--- config.mk ---
export PLATFORM = asap7
export DESIGN_NAME = pcm_bit_packetizer
export DESIGN_NICKNAME = d
export VERILOG_FILES = /design/src/rtl/pcm_bit_packetizer.sv
export SDC_FILE = /design/constraint.sdc
export NUM_CORES = 2
export LEC_CHECK = 0
export BUFFER_PORTS_ARGS = -buffer_cell BUFx2_ASAP7_75t_R
export CAP_MARGIN = 20
export CORE_ASPECT_RATIO = 2
export CORE_MARGIN = 1
export CORE_UTILIZATION = 67
export CORNER = BC
export CTS_BUF_LIST = BUFx4_ASAP7_75t_R
export CTS_CLUSTER_SIZE = 14
export DETAILED_ROUTE_END_ITERATION = 12
export GPL_TIMING_DRIVEN = 0
export PLACE_DENSITY = 0.87
export SLEW_MARGIN = 0
export SYNTH_ARGS = -nofsm -noshare
export SYNTH_HDL_FRONTEND = slang
export SYNTH_SLANG_ARGS = --single-unit
--- constraint.sdc ---
# times in ps, capacitances in fF
create_clock -name clk_100mhz -period 880 [get_ports clk_100mhz]
set_clock_uncertainty 15 [all_clocks]
set_input_delay 176 -clock clk_100mhz [delete_from_list [all_inputs] [get_ports clk_100mhz]]
set_output_delay 176 -clock clk_100mhz [all_outputs]
set_load 3 [all_outputs]
--- src/rtl/pcm_bit_packetizer.sv ---
// pcm_bit_packetizer
//
// Buffers PCM samples in a FIFO and sends them as fixed-size packets of
// serial bits to the bitwise RTP sender. Each packet is one prepare_out
// strobe, carrying the index of its first sample, followed by
// SAMPLES_PER_PACKET*SAMPLE_WIDTH contiguous payload bits. Each sample is
// sent MSB first.
//
// Ports
//   clk_100mhz        in   system clock
//   rst               in   asynchronous, active-high reset
//   sample_in         in   PCM sample
//   sample_valid_in   in   one-cycle strobe qualifying sample_in
//   eth_busy          in   MAC transmitter busy (sampled only in IDLE)
//   ready_in          in   RTP stage ready (sampled only in WAIT_READY)
//   prepare_out       out  one-cycle header request to the RTP stage
//   packet_nbits      out  constant payload size in bits
//   packet_timestamp  out  index of the packet's first sample
//   stream_out        out  payload bit
//   stream_out_valid  out  qualifies stream_out
//   overflow_out      out  sticky: a sample was dropped on a full FIFO
//   fill_level        out  FIFO occupancy (one bit wider than the pointers)
module pcm_bit_packetizer #(
  parameter int SAMPLE_WIDTH       = 16,
  parameter int SAMPLES_PER_PACKET = 32,
  parameter int FIFO_DEPTH         = 128,
  parameter int READY_TIMEOUT      = 1024
) (
  input  logic                          clk_100mhz,
  input  logic                          rst,
  input  logic [SAMPLE_WIDTH-1:0]       sample_in,
  input  logic                          sample_valid_in,
  input  logic                          eth_busy,
  input  logic                          ready_in,
  output logic                          prepare_out,
  output logic [15:0]                   packet_nbits,
  output logic [31:0]                   packet_timestamp,
  output logic                          stream_out,
  output logic                          stream_out_valid,
  output logic                          overflow_out,
  output logic [$clog2(FIFO_DEPTH):0]   fill_level
);

  localparam int AW = $clog2(FIFO_DEPTH);
  localparam int CW = AW + 1;
  localparam int BW = (SAMPLE_WIDTH > 1) ? $clog2(SAMPLE_WIDTH) : 1;
  localparam int SW = (SAMPLES_PER_PACKET > 1) ? $clog2(SAMPLES_PER_PACKET) : 1;
  localparam int TW = $clog2(READY_TIMEOUT + 1);

  localparam logic [CW-1:0] FULL_LVL = CW'(FIFO_DEPTH);
  localparam logic [CW-1:0] PKT_LVL  = CW'(SAMPLES_PER_PACKET);
  localparam logic [BW-1:0] LAST_BIT = BW'(SAMPLE_WIDTH - 1);
  localparam logic [SW-1:0] LAST_SMP = SW'(SAMPLES_PER_PACKET - 1);
  localparam logic [TW-1:0] TMO_LAST = TW'(READY_TIMEOUT - 1);

  typedef enum logic [1:0] {
    S_IDLE,
    S_PREPARE,
    S_WAIT_READY,
    S_STREAM
  } state_t;

  state_t state, state_nxt;

  // ---------------------------------------------------------------------
  // Sample FIFO
  // ---------------------------------------------------------------------
  logic [SAMPLE_WIDTH-1:0] mem [FIFO_DEPTH];
  logic [AW-1:0]           wr_ptr, rd_ptr;
  logic [CW-1:0]           count;
  logic                    push, pop;
  logic [SAMPLE_WIDTH-1:0] head;

  // Fullness uses the start-of-cycle occupancy, so a pop in the same
  // cycle does not make room for an incoming sample.
  assign push = sample_valid_in && (count < FULL_LVL);
  assign head = mem[rd_ptr];

  always_ff @(posedge clk_100mhz) begin
    if (push) mem[wr_ptr] <= sample_in;
  end

  always_ff @(posedge clk_100mhz or posedge rst) begin
    if (rst) begin
      wr_ptr       <= '0;
      rd_ptr       <= '0;
      count        <= '0;
      overflow_out <= 1'b0;
    end else begin
      // Pointers are AW bits wide, so they wrap modulo FIFO_DEPTH.
      if (push) wr_ptr <= wr_ptr + AW'(1);
      if (pop)  rd_ptr <= rd_ptr + AW'(1);
      case ({push, pop})
        2'b10:   count <= count + CW'(1);
        2'b01:   count <= count - CW'(1);
        default: count <= count;
      endcase
      if (sample_valid_in && (count == FULL_LVL)) overflow_out <= 1'b1;
    end
  end

  assign fill_level = count;

  // ---------------------------------------------------------------------
  // Packet FSM
  // ---------------------------------------------------------------------
  logic [SAMPLE_WIDTH-1:0] shreg;
  logic [BW-1:0]           bit_idx;
  logic [SW-1:0]           smp_idx;
  logic [TW-1:0]           wait_cnt;
  logic [31:0]             sample_count;
  logic                    latch_ts;
  logic                    load;

  always_comb begin
    state_nxt = state;
    latch_ts  = 1'b0;
    load      = 1'b0;
    pop       = 1'b0;
    case (state)
      S_IDLE: begin
        // Only a full packet's worth of samples starts a packet, so the
        // pops during STREAM can never underflow.
        if ((count >= PKT_LVL) && !eth_busy) begin
          latch_ts  = 1'b1;
          state_nxt = S_PREPARE;
        end
      end
      S_PREPARE: state_nxt = S_WAIT_READY;
      S_WAIT_READY: begin
        // ready_in wins over a timeout that expires in the same cycle.
        if (ready_in) begin
          pop       = 1'b1;
          load      = 1'b1;
          state_nxt = S_STREAM;
        end else if (wait_cnt == TMO_LAST) begin
          state_nxt = S_IDLE;
        end
      end
      S_STREAM: begin
        // The next sample is loaded on the last bit of the current one,
        // which keeps the bit stream gapless across sample boundaries.
        if (bit_idx == LAST_BIT) begin
          if (smp_idx != LAST_SMP) begin
            pop  = 1'b1;
            load = 1'b1;
          end else begin
            state_nxt = S_IDLE;
          end
        end
      end
      default: state_nxt = S_IDLE;
    endcase
  end

  always_ff @(posedge clk_100mhz or posedge rst) begin
    if (rst) begin
      state            <= S_IDLE;
      shreg            <= '0;
      bit_idx          <= '0;
      smp_idx          <= '0;
      wait_cnt         <= '0;
      sample_count     <= '0;
      packet_timestamp <= '0;
    end else begin
      state <= state_nxt;

      // A timed-out prepare re-latches here; no pops happened, so the
      // retry carries the same timestamp.
      if (latch_ts) packet_timestamp <= sample_count;
      if (pop)      sample_count     <= sample_count + 32'd1;

      if (state == S_PREPARE)         wait_cnt <= '0;
      else if (state == S_WAIT_READY) wait_cnt <= wait_cnt + TW'(1);

      if (load) begin
        shreg   <= head;
        bit_idx <= '0;
        smp_idx <= (state == S_WAIT_READY) ? '0 : smp_idx + SW'(1);
      end else if (state == S_STREAM) begin
        shreg   <= shreg << 1;
        bit_idx <= bit_idx + BW'(1);
      end
    end
  end

  // Outputs decode straight from registered state, so an asynchronous
  // reset drops stream_out_valid immediately.
  assign prepare_out      = (state == S_PREPARE);
  assign stream_out_valid = (state == S_STREAM);
  assign stream_out       = stream_out_valid & shreg[SAMPLE_WIDTH-1];
  assign packet_nbits     = 16'(SAMPLES_PER_PACKET * SAMPLE_WIDTH);

endmodule

Yosys cells after proc, flatten, opt, wreduce, memory -nomap -nowiden
Memories as Yosys holds them, arrays and structs flattened.
Index checks and enable logic that the tools add are counted.
{"block": "totals", "regBits": 125, "ramBits": 2048, "input_bits": 21, "output_inout_bits": 60, "wordCells": 67, "n_memories": 1}
{"name": "mem", "depth": 128, "width": 16, "read_ports": 1, "rd_ports_with_merged_regs": 0, "write_ports": 1, "line_no": "68", "text": "logic [SAMPLE_WIDTH-1:0] mem [FIFO_DEPTH];"}
{"block": "op_classes", "n_addsub": 8, "order_cmp": 2, "n_eq_ne": 13, "n_mux": 22, "bitwise_logic": 1, "n_reduce_logical": 9}
{"cell": "32-bit by 1-bit adder with 32-bit output (second input constant)", "n": 1}
{"cell": "16-bit two-way mux", "n": 2}
{"cell": "11-bit two-way mux", "n": 2}
{"cell": "8-bit case mux with 2 select lines", "n": 1}
{"cell": "7-bit by 1-bit adder with 7-bit output (second input constant)", "n": 2}
{"cell": "11-bit by 1-bit adder with 11-bit output (second input constant)", "n": 1}
{"cell": "11-bit by 10-bit == test with 1-bit output (second input constant)", "n": 1}
{"cell": "2-bit two-way mux", "n": 5}
{"cell": "8-bit by 1-bit adder with 8-bit output (second input constant)", "n": 1}
{"cell": "8-bit == test (second input constant)", "n": 1}
{"cell": "8-bit by 6-bit >= comparator with 1-bit output (second input constant)", "n": 1}
{"cell": "8-bit < comparator (second input constant)", "n": 1}
{"cell": "4-bit two-way mux", "n": 2}
{"cell": "2-bit case mux with 4 select lines", "n": 1}
{"cell": "8-bit by 1-bit subtractor with 8-bit output (second input constant)", "n": 1}
{"cell": "1-bit two-way mux", "n": 7}
{"cell": "2-bit == test (second input constant)", "n": 3}
{"cell": "2-bit nonzero test", "n": 3}
{"cell": "5-bit by 1-bit adder with 5-bit output (second input constant)", "n": 1}
{"cell": "5-bit two-way mux", "n": 1}
{"cell": "5-bit inequality test (second input constant)", "n": 1}
{"cell": "4-bit by 1-bit adder with 4-bit output (second input constant)", "n": 1}
{"cell": "2-bit by 1-bit == test with 1-bit output (second input constant)", "n": 2}
{"cell": "4-bit == test (second input constant)", "n": 1}
{"cell": "other kinds (9)", "n": 12}

Longest topological paths before layout
{"block": "depth", "ltp_word": 6, "ltp_mapped": 11, "mapped_depth_nobuf": 8}

Worst setup path after synthesis
No wires, ideal clock.
{"block": "synth_timing", "path_kind": "input -> register", "start": "input port sample_valid_in", "end": "memory mem[95][10]", "setup_ps": 15.1, "arrival_ps": 364.4, "required_time_ps": 849.9, "setup_slack_ps": 485.6, "stages": 10, "n_path_buf": 4, "cell_sequence": "AND2x2 AND3x1 BUFx3 NAND2x1 BUFx3 OR5x1 BUFx2 BUFx3 NAND2x1 OA21x2"}
{"block": "synth_between", "elab_chain_len": 3}
{"element": "start, declared", "line_no": "32", "text": "input logic sample_valid_in,"}
{"element": "1-bit logical AND", "line_no": "76", "text": "assign push = sample_valid_in && (count < FULL_LVL);"}
{"element": "1-bit two-way mux", "line_no": "80", "text": "if (push) mem[wr_ptr] <= sample_in;"}
{"element": "1-bit two-way mux (not written as such)", "line_no": "80"}
{"element": "end, declared", "line_no": "68"}
Every way passes these cells.

Final worst setup path
{"block": "layout_timing", "start": "register state[0]", "end": "output port prepare_out"}
{"block": "layout_between", "elab_chain_len": 1}
{"element": "start, declared", "line_no": "63", "text": "state_t state, state_nxt;"}
{"element": "start signal, assigned", "line_no": "166", "text": "state <= state_nxt;"}
{"element": "2-bit by 1-bit == test with 1-bit output", "line_no": "189", "text": "assign prepare_out = (state == S_PREPARE);"}
{"element": "end, declared", "line_no": "35", "text": "output logic prepare_out,"}
Every way passes these cells.

==> key figures <==
Critical path
  – Critical path class: register to output port
  – Slowest CP cell: DFFASRHQNx1
  – Setup crit start kind: register
  – Flop-to-flop setup slack: 490 ps
  – CP endpoint kind: output port
  – Worst-path cell chain: BUFx2 > INVx1 > NAND2x1 > INVx1 > BUFx2
  – CP Max Fanout: 10
  – CP arrival: approximately 280 ps
  – Worst r2r src: rd_ptr[1]
  – WP data required: just under 700 ps
  – Worst reg2reg path depth: 9
  – Max stage delay on crit path: 49 ps
  – CP delay by family, top: buffers and inverters
  – FF-to-FF End: shreg[6]
  – WP buf/inv: 4

Placement
  – Number of port buffers: 48
  – Final HPWL DP: 41800 um
  – Routability Congestion: 0.809
  – Area post-placement: ~0.0015 mm^2

Synth
  – Sequential-to-total area share from yosys stat: 0.441
  – Number of synthesized register bits: 2173
  – Yosys top cell area share: 0.408
  – Ranking of synthesized cells by area: DFFHQNx1, AO21x1, NOR2x1, OA211x2, BUFx2
  – Synth cell types: 40
  – Syn avg cell area: ~0.13 um^2
  – Mapped Area: 0.00146 mm^2
  – Cell count after synthesis: 11500
  – Yosys warning count: 1
  – Post-synth ARST share: 0.0575
  – Synth Flop Type: DFFHQNx1
  – Area leader, netlist: DFFHQNx1

Clock tree
  – H-tree Lvls: 5
  – Sink Count: 2173
  – CTS tree: done
  – CTS max path bufs: 4
  – Root buf cell: BUFx4
  – Post-CTS Repair Setup Buffers: 0
  – TritonCTS buffer count: 331
  – CTS Hold Bufs: 0
  – Cts repair resizes: 0
  – Worst-Skew Late Latency: ~130 ps
  – Clock transition at path regs: 14 ps

Cells and area
  – Filler instances: ~11000
  – Share of cells above drive strength 1: 0.260
  – ANT cells: 0
  – Layout Area Growth over Synthesis: 5.35%
  – Final Instance Area: 0.00154 mm^2
  – Layout Nets: about 12000

Timing
  – Period utilization: 0.536
  – Final worst path period need: 471 ps
  – Setup TNS: 0 ps
  – Least-Margin Pin Slew: 117 ps
  – Fin. Hold Viols: 0
  – Slew Viols, Final: 0
  – Max Clk Rate: approximately 2100 MHz
  – Final setup vio count: 0
  – Max_slew headroom: 0.634
  – RSZ-0062 raised after global routing: false

Global route
  – Total global routing overflow: 0
  – Vias in the first global route: roughly 100k
  – Total global-route track usage: 0.267
  – Largest net degree at the start of global routing: 63
  – First-pass GRT wire length: 73200 um

Die
  – Die area: roughly 0.0024 mm^2
  – Row count: 244
  – Die Width: 35.0 um
  – Core area: 0.00217 mm^2
  – Num ports: 81
  – Die height: 68.1 um
  – Initial core utilization: 0.673

Min path
  – Worst Hold End: smp_idx[4]
  – Hold Path Depth: 1
  – Hold path start: smp_idx[4]
  – HP Class: register to register

Detailed routing
  – M2 Wirelength: approximately 11000 um
  – DRC: 0
  – Top Layer Used: M7
  – 1st-iter DRT viols: 3690
  – Avg WL per Cell: 4.30 um
  – Via density: 9.22
  – M4 WL: 8680 um
  – Final ANT Viol Nets: 0
  – Drt pass-1 iters: 6
  – DR vias: 118000
  – M3 wire len: around 26000 um
  – Post-Route WL: roughly 55000 um

Run
  – Max-cap violations: 0

Power and ir drop
  – Pwr per Cell Area: roughly 12000 mW/mm^2
  – VDD IR max: between 4 and 5 mV
  – Static leakage: 961 nW

Status
  – Outcome: completed
-- power breakdown --
part / leakage [nW] / internal, mW / total, mW / switching, mW
Combinational: 641 / 3.90 / 8.60 / 4.70
Clock: 37.1 / 1.28 / 2.65 / 1.37
Sequential: 283 / 6.17 / 7.26 / 1.08
Total: 961 / 11.4 / 18.5 / 7.15
-- stage by stage --
stage               cells  hold slack [ps]  total power, mW  setup WS, ps   util
floorplan           11600             22.7             13.6           457      -
global placement    12300             25.0             15.5           384  0.686
detailed placement  12300             25.7             15.6           419  0.686
CTS                 12800             26.0             18.1           401  0.709
global route        12800             27.6             18.5           398  0.709
finish              12800             26.3             18.5           409  0.709
-- synthesized netlist by cell type (all sizes together), types with 2 or more instances --
library cell and count:
OR5 9, OA21 154, OR3 317, XOR2 20, OR2 75, AOI21 261, BUF 1088, AND3 196
DFFASRHQN 125, OA33 64, OAI21 74, AOI22 16, AND4 12, NOR2 2057, XNOR2 27, NAND3 2
NOR3 2, AO21 2153, AND2 351, OA222 64, DFFHQN 2048, OA211 774, INV 790, AND5 3
OR4 19, NAND2 800
-- cell type report --
cell class              instances  area, um^2  share of cell area
plain buffers                1088        81.5              0.0529
clock buffers                 474        48.4              0.0314
clock inverters                32        1.88             0.00122
inverters                     790        34.6              0.0225
multi-input cells            7455         702               0.455
flip-flops and latches       2173         645               0.418
well taps                     611        17.8              0.0116
tie cells                     141        6.17             0.00400
repair buffers                 50        4.14             0.00269
-- flip-flops by register name (all words and copies together), names as in the netlist --
| name | count |
|---|---|
| sample_count | 32 |
| overflow_out | 1 |
| rd_ptr | 7 |
| shreg | 16 |
| fill_level | 8 |
| bit_idx | 4 |
| smp_idx | 5 |
| state | 2 |
| wait_cnt | 11 |
| packet_timestamp | 32 |
| wr_ptr | 7 |
| mem | 2048 |
-- worst register-to-register path: cells and delay by family, from the launching register on --
| kind | cells | stage delay [ps] |
|---|---|---|
| and+or+nand+nor | 3 | 90 |
| buffers and inverters | 4 | 154 |
| DFF | 1 | 44 |
| AOI/OAI and AO/OA | 2 | 71 |
-- layout by cell type (no fill, tap or decap), types with 20 or more instances in the layout --
master	Yosys	final
AOI21x1	261	261
BUFx4	0	474
OA222x2	64	64
AO21x1	2153	2153
NOR2x1	2057	2057
OR2x2	75	75
OAI21x1	74	74
XOR2x2	20	20
XNOR2x2	27	27
BUFx2	1016	1064
OA33x2	64	64
TIEHIx1	1	126
INVx1	788	791
AND3x1	196	196
NAND2x1	799	799
OA21x2	154	154
AND2x2	351	351
OR3x1	317	317
OA211x2	774	774
DFFHQNx1	2048	2048
INVx2	0	24
DFFASRHQNx1	125	125
BUFx3	48	48
-- worst max path at each step --
stage	cells after the start	slack [ps]	endpoint	start
final	5	409	prepare_out	state[0]
after global routing	5	398	prepare_out	state[0]
after CTS	5	401	prepare_out	state[0]
after detailed placement	10	419	mem[73][1]	sample_valid_in
after global placement	2	384	sample_count[10]	rst
after floorplan	1	457	bit_idx[0]	rst
-- cells by family after synthesis --
kind of cell | Yosys count | synth area share
and+or+nand+nor | 3843 | 0.231
AOI/OAI and AO/OA | 3564 | 0.244
DFF | 2173 | 0.441
buffers and inverters | 1878 | 0.0794
xor gates and xnor gates | 47 | 0.00515
other | 2 | 0.0000598
adders and majority gates | 1 | 0.000140
-- per-layer routing --
| metal | track usage | vias up |
|---|---|---|
| M1 | - | 39100 |
| M2 | 0.413 | 61200 |
| M3 | 0.542 | 13700 |
| M4 | 0.0948 | 3816 |
| M5 | 0.259 | 314 |
| M6 | 0.00238 | 102 |
| M7 | 0.0217 | - |
Power figures use the tool's default switching activity.
